### src/rtl/exec_seq.sv
// Four-state instruction sequencer: captures an instruction, stages ALU operands,
// collects the external ALU result and writes it back to a 16 x 4-bit register file.
module exec_seq #(
  parameter bit DBG_EN = 1'b1
) (
  input  logic        clk,
  input  logic        rst_n,
  input  logic        start,
  input  logic [12:0] instr,
  output logic        busy,
  output logic        done,
  output logic [3:0]  alu_a,
  output logic [3:0]  alu_b,
  output logic [2:0]  alu_sel,
  output logic        alu_cin,
  input  logic [3:0]  alu_out,
  input  logic        alu_cout,
  output logic        carry_flag,
  output logic        zero_flag,
  input  logic [3:0]  dbg_addr,
  output logic [3:0]  dbg_data
);

  localparam int DATA_W = 4;
  localparam int NREGS  = 16;

  typedef enum logic [1:0] {
    IDLE  = 2'd0,
    FETCH = 2'd1,
    EXEC  = 2'd2,
    WB    = 2'd3
  } state_t;

  state_t state, state_nxt;

  logic [12:0]       instr_p0;
  logic [DATA_W-1:0] result_p2;
  logic              cout_p2;
  logic [DATA_W-1:0] rf [NREGS];

  logic              imm_p0;
  logic              fw_p0;
  logic [2:0]        sel_p0;
  logic [3:0]        rd_p0;
  logic [3:0]        rs_p0;

  assign imm_p0 = instr_p0[12];
  assign fw_p0  = instr_p0[11];
  assign sel_p0 = instr_p0[10:8];
  assign rd_p0  = instr_p0[7:4];
  assign rs_p0  = instr_p0[3:0];

  always_ff @(posedge clk or negedge rst_n) begin
    if (!rst_n) begin
      state <= IDLE;
    end else begin
      state <= state_nxt;
    end
  end

  always_comb begin
    state_nxt = state;
    case (state)
      IDLE:    if (start) state_nxt = FETCH;
      FETCH:   state_nxt = EXEC;
      EXEC:    state_nxt = WB;
      WB:      state_nxt = IDLE;
      default: state_nxt = IDLE;
    endcase
  end

  assign busy = (state != IDLE);

  // Stage p0: instruction capture, held until the next accept
  always_ff @(posedge clk or negedge rst_n) begin
    if (!rst_n) begin
      instr_p0 <= '0;
    end else if (state == IDLE && start) begin
      instr_p0 <= instr;
    end
  end

  // Stage p1: operand staging toward the external ALU
  always_ff @(posedge clk or negedge rst_n) begin
    if (!rst_n) begin
      alu_a   <= '0;
      alu_b   <= '0;
      alu_sel <= '0;
      alu_cin <= 1'b0;
    end else if (state == FETCH) begin
      alu_a   <= imm_p0 ? rs_p0 : rf[rs_p0];
      alu_b   <= rf[rd_p0];
      alu_sel <= sel_p0;
      alu_cin <= carry_flag;
    end
  end

  // Stage p2: ALU result capture
  always_ff @(posedge clk or negedge rst_n) begin
    if (!rst_n) begin
      result_p2 <= '0;
      cout_p2   <= 1'b0;
    end else if (state == EXEC) begin
      result_p2 <= alu_out;
      cout_p2   <= alu_cout;
    end
  end

  // Stage p3: write-back, flag update and completion pulse
  always_ff @(posedge clk or negedge rst_n) begin
    if (!rst_n) begin
      for (int i = 0; i < NREGS; i++) begin
        rf[i] <= '0;
      end
      carry_flag <= 1'b0;
      zero_flag  <= 1'b0;
      done       <= 1'b0;
    end else begin
      done <= (state == WB);
      if (state == WB) begin
        rf[rd_p0] <= result_p2;
        if (fw_p0) begin
          carry_flag <= cout_p2;
          zero_flag  <= (result_p2 == '0);
        end
      end
    end
  end

  generate
    if (DBG_EN) begin : g_dbg
      assign dbg_data = rf[dbg_addr];
    end else begin : g_no_dbg
      assign dbg_data = 4'b0000;
    end
  endgenerate

endmodule
### config.mk
export PLATFORM = asap7
export DESIGN_NAME = exec_seq
export DESIGN_NICKNAME = d
export VERILOG_FILES = /design/src/rtl/exec_seq.sv
export SDC_FILE = /design/constraint.sdc
export NUM_CORES = 1
export LEC_CHECK = 0
export BUFFER_PORTS_ARGS = -buffer_cell BUFx4_ASAP7_75t_R
export CORE_MARGIN = 1
export CORE_UTILIZATION = 55
export CORNER = BC
export CTS_BUF_LIST = BUFx4_ASAP7_75t_R BUFx8_ASAP7_75t_R
export CTS_CLUSTER_SIZE = 8
export DETAILED_ROUTE_END_ITERATION = 6
export PLACE_DENSITY = 0.86
export SLEW_MARGIN = 30
export SYNTH_ARGS = -nofsm -noshare
export SYNTH_HDL_FRONTEND = slang
export SYNTH_SLANG_ARGS = --single-unit
### constraint.sdc
# times in ps, capacitances in fF
create_clock -name clk -period 327 [get_ports clk]
set_input_delay 81.75 -clock clk [delete_from_list [all_inputs] [get_ports clk]]
set_output_delay 81.75 -clock clk [all_outputs]
set_load 0.5 [all_outputs]
# Yosys cells after proc, flatten, opt, wreduce, memory -nomap -nowiden
# Cells that the tools add are included.
# W data, S select, Z words.
op_classes:
  n_lt_le_gt_ge: 4
  eq_ne: 4
  mux: 15
  bitwise: 3
  n_reduce_logical: 6
op_table:
  columns: ["cell", "count"]
  rows:
  - ["$bwmux W64", 1]
  - ["$bmux W4 S4", 3]
  - ["$mux W4", 8]
  - ["$demux W4 S4", 1]
  - ["$ge A5 B5 Y1 const B", 3]
  - ["$not A4 Y5", 3]
  - ["$pmux W2 S4", 1]
  - ["$lt A5 B1 Y1 const B", 1]
  - ["$eq A2 B2 Y1 const B", 2]
  - ["$logic_not A4 Y1", 1]
  - ["$eq A2 B1 Y1 const B", 1]
  - ["$logic_and A1 B1 Y1", 2]
  - ["$logic_not A2 Y1", 1]
  - ["$mux W2", 1]
  - ["$ne A2 B2 Y1 const B", 1]
  - ["$reduce_and A2 Y1", 1]
  - ["$reduce_bool A2 Y1", 1]
word_totals:
  regBits: 99
  input_bits: 25
  output_inout_bits: 20
  elab_cells: 59

# Depth between registers and ports, before layout
# Gate-level depths: netlist of the first run.
logic_depth:
  depth_word: 6
  mapped_depth: 7
  depth_no_buf: 5

# Worst setup path before layout of the first run
# Ideal clock, no wire load.
synth_path:
  path_type: "in2out"
  startpoint: "input dbg_addr[0]"
  endpoint: "output dbg_data[1]"
  arrival_time_ps: 194.3
  t_required_ps: 245.2
  setup_slack_ps: 51.0
  cell_stages: 6
  path_buffers: 2
  path_cell_list: "BUFx3 > BUFx2 > OA211x2 > OA21x2 > AO21x1 > AO21x1"
synth_between:
  elab_chain_len: 4
synth_rtl:
  columns: ["item", "line_no", "text"]
  rows:
  - ["start: declaration", "20", "input logic [3:0] dbg_addr,"]
  - ["$not A4 Y5 (implied by the code)", "132", "assign dbg_data = rf[dbg_addr];"]
  - ["$bmux W4 S4", "132", null]
  - ["$mux W4 (implied by the code) (2 in a row)", "132", null]
  - ["end: declaration", "21", "output logic [3:0] dbg_data"]
# No other way between the ends. The select of a mux whose other input is x is not followed.

# Worst setup path in the final report of the first run
# Same ends and word-level chain as after synthesis.

==> metrics.csv, run 1 <==
stage;metric;value;unit
placement;pre_cts_slack;15.21;ps
clock_tree;clkTransAtPathRegs;24;ps
sta;finalClockSkew;4.669;ps
synth;synth_comb_area_leader;compound AO/OA/AOI/OAI gates;
sta;hold_ws;39.85;ps
min_path;hold_class;in2async;
synth;synthSimpleGateAreaFrac;20.42;%
floorplan;core;169.4;µm²
setup_path;critPathKind;in2out;
floorplan;die_x;15.09;µm
setup_path;reg2reg_from;instr_p0[0]$_DFFE_PN0P_;
cells_and_area;drive_gt1_share;32.44;%
detailed_routing;routedWlPerCell;2.362;µm
synth;synth.avg_cell_area;0.1280;µm²
synth;netlist.area_leader.share;39.80;%
detailed_routing;drt-initial-drc-count;316;
setup_path;arrival;233;ps
sta;fmax;3181;MHz
setup_path;cp-start-kind;input pin;
clock_tree;cts_root_buf;BUFx4;
power_and_ir_drop;p_total;3.038;mW
synth;synth_warnings;1;
setup_path;regToRegEndpoint;alu_a[2]$_DFFE_PN0P_;
floorplan;dieArea;227.8;µm²
sta;hold_viol_final;0;
synth;synthTopCellsByArea;DFFASRHQNx1, OA211x2, NAND2x1, OA21x2, AO21x1;
synth;synth_area;94.30;µm²
sta;drv_slew;0;
sta;timing.final.crit_period;314.3;ps
setup_path;crit_path_end_kind;output port;
cells_and_area;nets;880;
synth;syn_inst;737;
synth;synth-compound-area-share;30.21;%
floorplan;fp-row-count;48;
sta;setup_viol;0;
cells_and_area;antenna_cells;0;
grt;grt_first_pass_wirelength;3.437;mm
clock_tree;cts_resized;0;
detailed_routing;vias_per_cell;7.829;
power_and_ir_drop;peakVddDrop;6.101;mV
sta;period_share;96.12;%
synth;synth-xor-area-share;0;%
sta;maxSlewHeadroom;57.99;%
grt;grt_usage;12.12;%
clock_tree;cts_tree;done;
synth;synth_fa_ha_area_share;0;%
clock_tree;post-cts-setup-buffers;0;
status;status;finished clean;
synth;ys_ff_latch;99;
detailed_routing;vias;7485;
clock_tree;cts_sinks;99;
floorplan;num_io_pins;45;
setup_path;critPathMaxFanout;24;
synth;yosysTopAreaCell;DFFASRHQNx1;
setup_path;r2r_cells;5;
power_and_ir_drop;p_per_area;28990;nW/µm²
sta;rsz0062_at_grt;no;
detailed_routing;wirelength;2.258;mm
setup_path;critPathRequiredTime;245;ps
sta;fin_setup_tns;0;ps
floorplan;initial_core_util;55.68;%
job;max-cap-violations;0;
detailed_routing;drtAntennaViolNets;0;
synth;synth.distinct_cells;25;
grt;gr-total-overflow;0;
cells_and_area;syn2layout_area_growth;11.15;%
placement;gp_congestion;0.6513;
floorplan;die_h;15.09;µm
grt;grt_pass1_vias;6206;
sta;layout_setup_ws;12.68;ps
detailed_routing;first_pass_iters;4;
placement;dp_hpwl;1.648;mm
clock_tree;cts_buffers;9;
sta;worst_pin_slew;134.4;ps
clock_tree;htree_levels;3;
clock_tree;clockBufferDepth;2;
grt;grt_max_degree;60;
power_and_ir_drop;leakagePower;52.34;nW
setup_path;reg2reg_slack;72;ps
clock_tree;clock_latency;53;ps
detailed_routing;post-route-drc-count;0;
synth;seq_area_frac_synth;39.80;%
clock_tree;cts_hold_buf;0;
placement;port_buffers;44;
-- cell usage after synthesis (all sizes together) --
master     count
AND2          10
AND3          11
AND5           1
AO21          84
AO32           3
AOI211         2
BUF           56
DFFASRHQN     99
INV           90
NAND2        124
NOR2          29
OA21          78
OA211        102
OA22           4
OR2            3
OR3           32
OR4            5
OR5            3
TIEHI          1
-- cells in the final DEF (no fill, tap or decap), drive strengths merged --
master	instances
AND5	1
OA21	78
DFFASRHQN	99
OA22	4
AO32	3
OR2	3
AO21	84
AOI211	2
CKINVDC	1
OR4	5
TIEHI	99
NOR2	29
AND3	11
OA211	102
OR3	32
NAND2	124
AND2	10
OR5	3
INV	96
BUF	74
-- how the worst max path moves through the flow --
stage                           start     endpoint  slack (ps)
after floorplan           dbg_addr[0]  dbg_data[1]          51
after global placement    dbg_addr[0]  dbg_data[2]          15
after detailed placement  dbg_addr[0]  dbg_data[3]          15
after CTS                 dbg_addr[0]  dbg_data[1]          14
after global routing      dbg_addr[0]  dbg_data[1]           9
final                     dbg_addr[0]  dbg_data[1]          13
-- layer usage --
| layer | track usage (%) | wire (µm) | share of wire [%] |
|---|---|---|---|
| M2 | 29.91 | 753 | 33 |
| M3 | 23.61 | 1083 | 48 |
| M4 | 2.419 | 343 | 15 |
| M5 | 3.496 | 76 | 3.4 |
| M6 | 0 | 2 | 0.089 |
| M7 | 0 | 0 | 0 |
-- final cells by class --
cell class / count / area (µm²)
tie: 99 / 4.330
sequential: 99 / 37.53
tap: 96 / 2.799
fill: 892 / 64.55
multi-input combinational: 491 / 47.75
timing repair buffer: 65 / 6.619
clock inverter: 7 / 0.9185
inverter: 90 / 3.951
clock buffer: 9 / 0.9185
-- critical path, stage by stage --
cell and delay, ps:
BUFx4 20, BUFx6f 23, NAND2x1 8, OA211x2 27
OA21x2 17, AO21x1 16, AO21x1 16, BUFx4 18
-- registers in the layout, summed over array words and instances, names as in the netlist, 2 cells and up --
register,flops
result_p2,4
state,2
alu_a,4
alu_sel,3
instr_p0,13
rf,64
alu_b,4
-- power breakdown --
| group | internal [mW] | total (mW) | switching [mW] | leakage [nW] |
|---|---|---|---|---|
| Sequential | 0.767 | 1.04 | 0.273 | 11.3 |
| Combinational | 0.910 | 1.74 | 0.829 | 39.8 |
| Clock | 0.0842 | 0.260 | 0.176 | 1.25 |
-- kinds of logic after synthesis --
group	count (synthesis)
buf+inv	146
simple gates	218
flops	99
compound gates	273
other cells	1
-- metrics by stage --
step	area (µm²)	instances	util, %
after floorplan	98.59	835	-
after global placement	103.0	940	60.80
after detailed placement	103.0	940	60.80
after CTS	104.8	956	61.89
after global routing	104.8	956	61.89
final	104.8	956	61.89
(Power assumes the default switching activity.)
==> run 2, diff against run 1 <==
==> constraint.sdc (replaced) <==
# times in ps, capacitances in fF
create_clock -name clk -period 400 [get_ports clk]
set_input_delay 100 -clock clk [delete_from_list [all_inputs] [get_ports clk]]
set_output_delay 100 -clock clk [all_outputs]
set_load 0.5 [all_outputs]
==> metrics.csv, run 2 (same netlist as run 1, synthesis figures left out) <==
stage;metric;value;unit
floorplan;die_h;15.09;µm
job;max-cap-violations;0;
sta;fin_setup_tns;0;ps
power_and_ir_drop;leakagePower;51.69;nW
clock_tree;clock_latency;52;ps
setup_path;cp_num_cells;7;
power_and_ir_drop;p_comb_share;55.7;%
setup_path;cpMostUsedCell;BUFx4;
sta;maxSlewHeadroom;47.31;%
status;status;finished clean;
detailed_routing;vias;7356;
sta;worst_pin_slew;168.6;ps
detailed_routing;drtAntennaViolNets;0;
cells_and_area;final_cell_mix;NAND2x1, OA211x2, DFFASRHQNx1, TIEHIx1, INVx1;
clock_tree;cts_tree;done;
power_and_ir_drop;p_per_area;23770;nW/µm²
power_and_ir_drop;switchingPower;1.049;mW
clock_tree;clockBufferDepth;2;
detailed_routing;first_pass_iters;4;
power_and_ir_drop;intPower;1.436;mW
power_and_ir_drop;p_seq_share;35.4;%
cells_and_area;regMostFlops;rf;
sta;drv_slew;0;
min_path;hold_start;alu_a[0]$_DFFE_PN0P_;
detailed_routing;post-route-drc-count;0;
floorplan;initial_core_util;55.68;%
placement;port_buffers;44;
setup_path;arrival;262;ps
min_path;hold_class;reg2reg;
setup_path;critPathRequiredTime;300;ps
setup_path;critPathMaxFanout;21;
clock_tree;clkTransAtPathRegs;23;ps
setup_path;reg2reg_from;instr_p0[0]$_DFFE_PN0P_;
clock_tree;cts_hold_buf;0;
floorplan;fp-row-count;48;
sta;timing.final.crit_period;361.5;ps
setup_path;critPathBufInv;3;
floorplan;dieArea;227.8;µm²
cells_and_area;syn2layout_area_growth;10.87;%
placement;dp_hpwl;1.626;mm
detailed_routing;routedWlPerCell;2.418;µm
clock_tree;cts_root_buf;BUFx4;
setup_path;crit_family;buffers and inverters;
power_and_ir_drop;peakVddDrop;5.471;mV
setup_path;r2r_cells;5;
cells_and_area;final_cell_area;104.6;µm²
setup_path;path_cells;BUFx4 -> INVx1 -> OA211x2 -> OR3x1 -> AND3x1 -> AO21x1 -> BUFx4;
floorplan;core;169.4;µm²
setup_path;critPathKind;in2out;
min_path;hold_end;alu_a[0]$_DFFE_PN0P_;
sta;rsz0062_at_grt;no;
detailed_routing;vias_per_cell;7.801;
cells_and_area;nets;867;
detailed_routing;drt-initial-drc-count;255;
setup_path;crit_path_end_kind;output port;
setup_path;cp-start-kind;input pin;
cells_and_area;final_common_cell;NAND2x1;
clock_tree;htree_levels;3;
grt;grt_pass1_vias;6349;
cells_and_area;n_fill_cell;849;
power_and_ir_drop;p_clk_share;8.9;%
placement;gp_congestion;0.6347;
min_path;hold_depth;2;
cells_and_area;antenna_cells;0;
cells_and_area;top_regs;rf x64, instr_p0 x13;
sta;fmax;2766;MHz
clock_tree;cts_buffers;9;
sta;finalClockSkew;4.571;ps
grt;grt_first_pass_wirelength;3.446;mm
setup_path;max_stage_delay;36;ps
grt;gr-total-overflow;0;
floorplan;die_x;15.09;µm
power_and_ir_drop;switching_share;42.22;%
sta;hold_viol_final;0;
cells_and_area;largest_reg_flops;64;
floorplan;num_io_pins;45;
grt;grt_usage;12.21;%
detailed_routing;wirelength;2.280;mm
clock_tree;post-cts-setup-buffers;0;
clock_tree;cts_sinks;99;
cells_and_area;drive_gt1_share;31.40;%
sta;period_share;90.37;%
grt;grt_max_degree;100;
clock_tree;cts_resized;0;
sta;setup_viol;0;
setup_path;regToRegEndpoint;alu_a[3]$_DFFE_PN0P_;
placement;place_area;101.8;µm²
setup_path;cpMaxStageDelayCell;OA211x2;
setup_path;reg2reg_slack;115;ps
==> run 2: cell type report <==
class | count | area (µm²) | area share [%]
multi-input cells | 491 | 47.75 | 45.67
well taps | 96 | 2.799 | 2.677
repair buffers | 52 | 5.715 | 5.466
inverters | 90 | 3.951 | 3.779
clock inverters | 6 | 1.458 | 1.395
clock buffers | 10 | 1.021 | 0.9762
flip-flops and latches | 99 | 37.53 | 35.89
tie cells | 99 | 4.330 | 4.142
==> run 2: routing by layer <==
metal	wire [µm]	track usage, %
M2	708	27.75
M3	1136	24.66
M4	363	3.898
M5	72	3.442
M6	0	0
M7	0	0
==> run 2: per-stage QoR <==
step                      cells  power [mW]  worst slack [ps]  hold WS [ps]  utilization, %
after floorplan             835       2.055             87.46         45.44               -
after global placement      926       2.235             42.37         47.81           60.08
after detailed placement    926       2.245             42.86         47.68           60.08
after CTS                   942       2.458             41.92         47.85           61.54
after global routing        943       2.551             35.66         50.15           61.73
final                       943       2.485             38.50         47.92           61.73
==> run 2: worst reg2reg max path: cells and delay by family, from the launching register on <==
family,cells,stage delay [ps]
flip-flops,1,92
buffers and inverters,1,59
AO/OA/AOI/OAI,3,101
AND/OR/NAND/NOR,1,29
==> run 2: worst max path at each step <==
stage                           start          end  slack [ps]
final                     dbg_addr[1]  dbg_data[2]          39
after global routing      dbg_addr[0]  dbg_data[0]          36
after global placement    dbg_addr[0]  dbg_data[2]          42
after CTS                 dbg_addr[0]  dbg_data[2]          42
after floorplan           dbg_addr[0]  dbg_data[1]          87
after detailed placement  dbg_addr[0]  dbg_data[2]          43
==> run 2: power by group through the flow <==
stage,Sequential [mW],Clock [mW],Combinational [mW]
after CTS,0.874,0.220,1.36
after detailed placement,0.885,0,1.36
after floorplan,0.788,0,1.27
final,0.880,0.220,1.38
after global placement,0.885,0,1.35
after global routing,0.887,0.232,1.43
==> run 3, diff against run 2 <==
==> constraint.sdc (replaced) <==
# times in ps, capacitances in fF
create_clock -name clk -period 440 [get_ports clk]
set_input_delay 110 -clock clk [delete_from_list [all_inputs] [get_ports clk]]
set_output_delay 110 -clock clk [all_outputs]
set_load 0.5 [all_outputs]
==> metrics.csv, run 3 (same netlist as run 1, synthesis figures left out) <==
stage;metric;value;unit
status;status;finished, violations left;
status;violations;max-slew violations;
setup_path;path_cells;BUFx4 -> OA211x2 -> OR3x1 -> AND3x1 -> AO21x1 -> BUFx4;
sta;fmax;2530;MHz
placement;gp_congestion;0.6228;
cells_and_area;top_regs;rf x64, instr_p0 x13;
sta;hold_viol_final;0;
min_path;hold_start;instr_p0[9]$_DFFE_PN0P_;
floorplan;dieArea;227.8;µm²
clock_tree;clock_latency;53;ps
cells_and_area;drive_gt1_share;31.16;%
setup_path;reg2reg_slack;159;ps
sta;drv_slew;9;
detailed_routing;routedWlPerCell;2.332;µm
cells_and_area;largest_reg_flops;64;
detailed_routing;wl_m4;339;µm
detailed_routing;vias_per_cell;7.835;
detailed_routing;drt-initial-drc-count;262;
placement;place_area;101.3;µm²
clock_tree;htree_levels;3;
placement;dp_hpwl;1.547;mm
detailed_routing;post-route-drc-count;0;
sta;layout_setup_ws;44.73;ps
sta;setup_viol;0;
cells_and_area;final_cell_mix;NAND2x1, OA211x2, DFFASRHQNx1, TIEHIx1, INVx1;
setup_path;critPathKind;in2out;
setup_path;cp-start-kind;input pin;
clock_tree;cts_root_buf;BUFx4;
power_and_ir_drop;p_per_area;21640;nW/µm²
sta;period_share;89.83;%
setup_path;critPathRequiredTime;330;ps
setup_path;regToRegEndpoint;alu_a[3]$_DFFE_PN0P_;
clock_tree;clockBufferDepth;2;
cells_and_area;syn2layout_area_growth;9.602;%
clock_tree;cts_sinks;99;
cells_and_area;nets;864;
min_path;hold_depth;2;
setup_path;crit_path_end_kind;output port;
detailed_routing;wirelength;2.192;mm
grt;grt_pass1_vias;6269;
power_and_ir_drop;leakagePower;50.83;nW
min_path;hold_end;alu_sel[1]$_DFFE_PN0P_;
clock_tree;cts_buffers;9;
job;max-cap-violations;0;
setup_path;max_stage_delay;44;ps
sta;maxSlewHeadroom;-0.9055;%
floorplan;fp-row-count;48;
grt;grt_max_degree;100;
cells_and_area;final_cell_area;103.4;µm²
clock_tree;clkTransAtPathRegs;22;ps
detailed_routing;first_pass_iters;4;
detailed_routing;wirelength_m2;723;µm
grt;grt_first_pass_wirelength;3.341;mm
power_and_ir_drop;p_total;2.236;mW
cells_and_area;regMostFlops;rf;
setup_path;r2r_cells;6;
clock_tree;post-cts-setup-buffers;0;
setup_path;cpMaxStageDelayCell;OA211x2;
sta;timing.final.crit_period;395.3;ps
min_path;hold_class;reg2reg;
detailed_routing;routed-wl-m3;1.065;mm
clock_tree;cts_hold_buf;0;
setup_path;reg2reg_from;instr_p0[0]$_DFFE_PN0P_;
floorplan;initial_core_util;55.68;%
detailed_routing;drtAntennaViolNets;0;
clock_tree;cts_resized;0;
cells_and_area;final_common_cell;NAND2x1;
floorplan;num_io_pins;45;
clock_tree;cts_tree;done;
floorplan;die_h;15.09;µm
sta;worst_pin_slew;322.9;ps
floorplan;die_x;15.09;µm
cells_and_area;postLayoutCoreUtil;61.03;%
setup_path;critPathMaxFanout;50;
sta;rsz0062_at_grt;no;
placement;pre_cts_slack;50.67;ps
power_and_ir_drop;peakVddDrop;4.765;mV
grt;gr-total-overflow;0;
sta;finalClockSkew;5.260;ps
detailed_routing;vias;7365;
setup_path;arrival;285;ps
grt;grt_usage;11.67;%
floorplan;core;169.4;µm²
setup_path;cpMostUsedCell;BUFx4;
cells_and_area;antenna_cells;0;
placement;port_buffers;44;
sta;fin_setup_tns;0;ps
## run 3: report_power, final
part | leakage [nW] | total, mW | switching, mW | internal, mW
Sequential | 11.3 | 0.784 | 0.213 | 0.571
Combinational | 38.3 | 1.26 | 0.593 | 0.664
Clock | 1.26 | 0.195 | 0.132 | 0.0631
Total | 50.8 | 2.24 | 0.938 | 1.30
## run 3: worst max path at each step
stage / slack [ps] / end / start / cells after the start
6_report: 45 / dbg_data[2] / dbg_addr[0] / 6
5_1_grt: 46 / dbg_data[2] / dbg_addr[0] / 6
4_1_cts: 50 / dbg_data[2] / dbg_addr[0] / 7
3_5_place_dp: 51 / dbg_data[2] / dbg_addr[0] / 7
3_3_place_gp: 53 / dbg_data[2] / dbg_addr[0] / 7
2_1_floorplan: 107 / dbg_data[1] / dbg_addr[0] / 6
## run 3: per-layer routing
metal	part of all wire [%]	global-route usage [%]
M5	2.9	3.025
M4	15	3.532
M7	0	0
M3	49	22.62
M6	0.046	0
M2	33	28.05
## run 3: cell type report
class,count,area [µm²]
fillers,917,66.00
multi-input cells,491,47.75
flip-flops and latches,99,37.53
repair buffers,49,4.928
tie cells,99,4.330
inverters,90,3.951
well taps,96,2.799
clock inverters,7,1.152
clock buffers,9,0.9185
## run 3: through the flow
| stage | hold slack, ps | std cells |
|---|---|---|
| floorplan | 45.44 | 835 |
| global route | 50.10 | 940 |
| CTS | 48.21 | 940 |
| finish | 48.45 | 940 |
| detailed placement | 47.87 | 924 |
| global placement | 47.60 | 924 |
## run 3: critical path: cells and delay by family
| family | cells | cell delay [ps] |
|---|---|---|
| and+or+nand+nor | 2 | 38 |
| buffers and inverters | 2 | 47 |
| AOI/OAI and AO/OA | 2 | 61 |
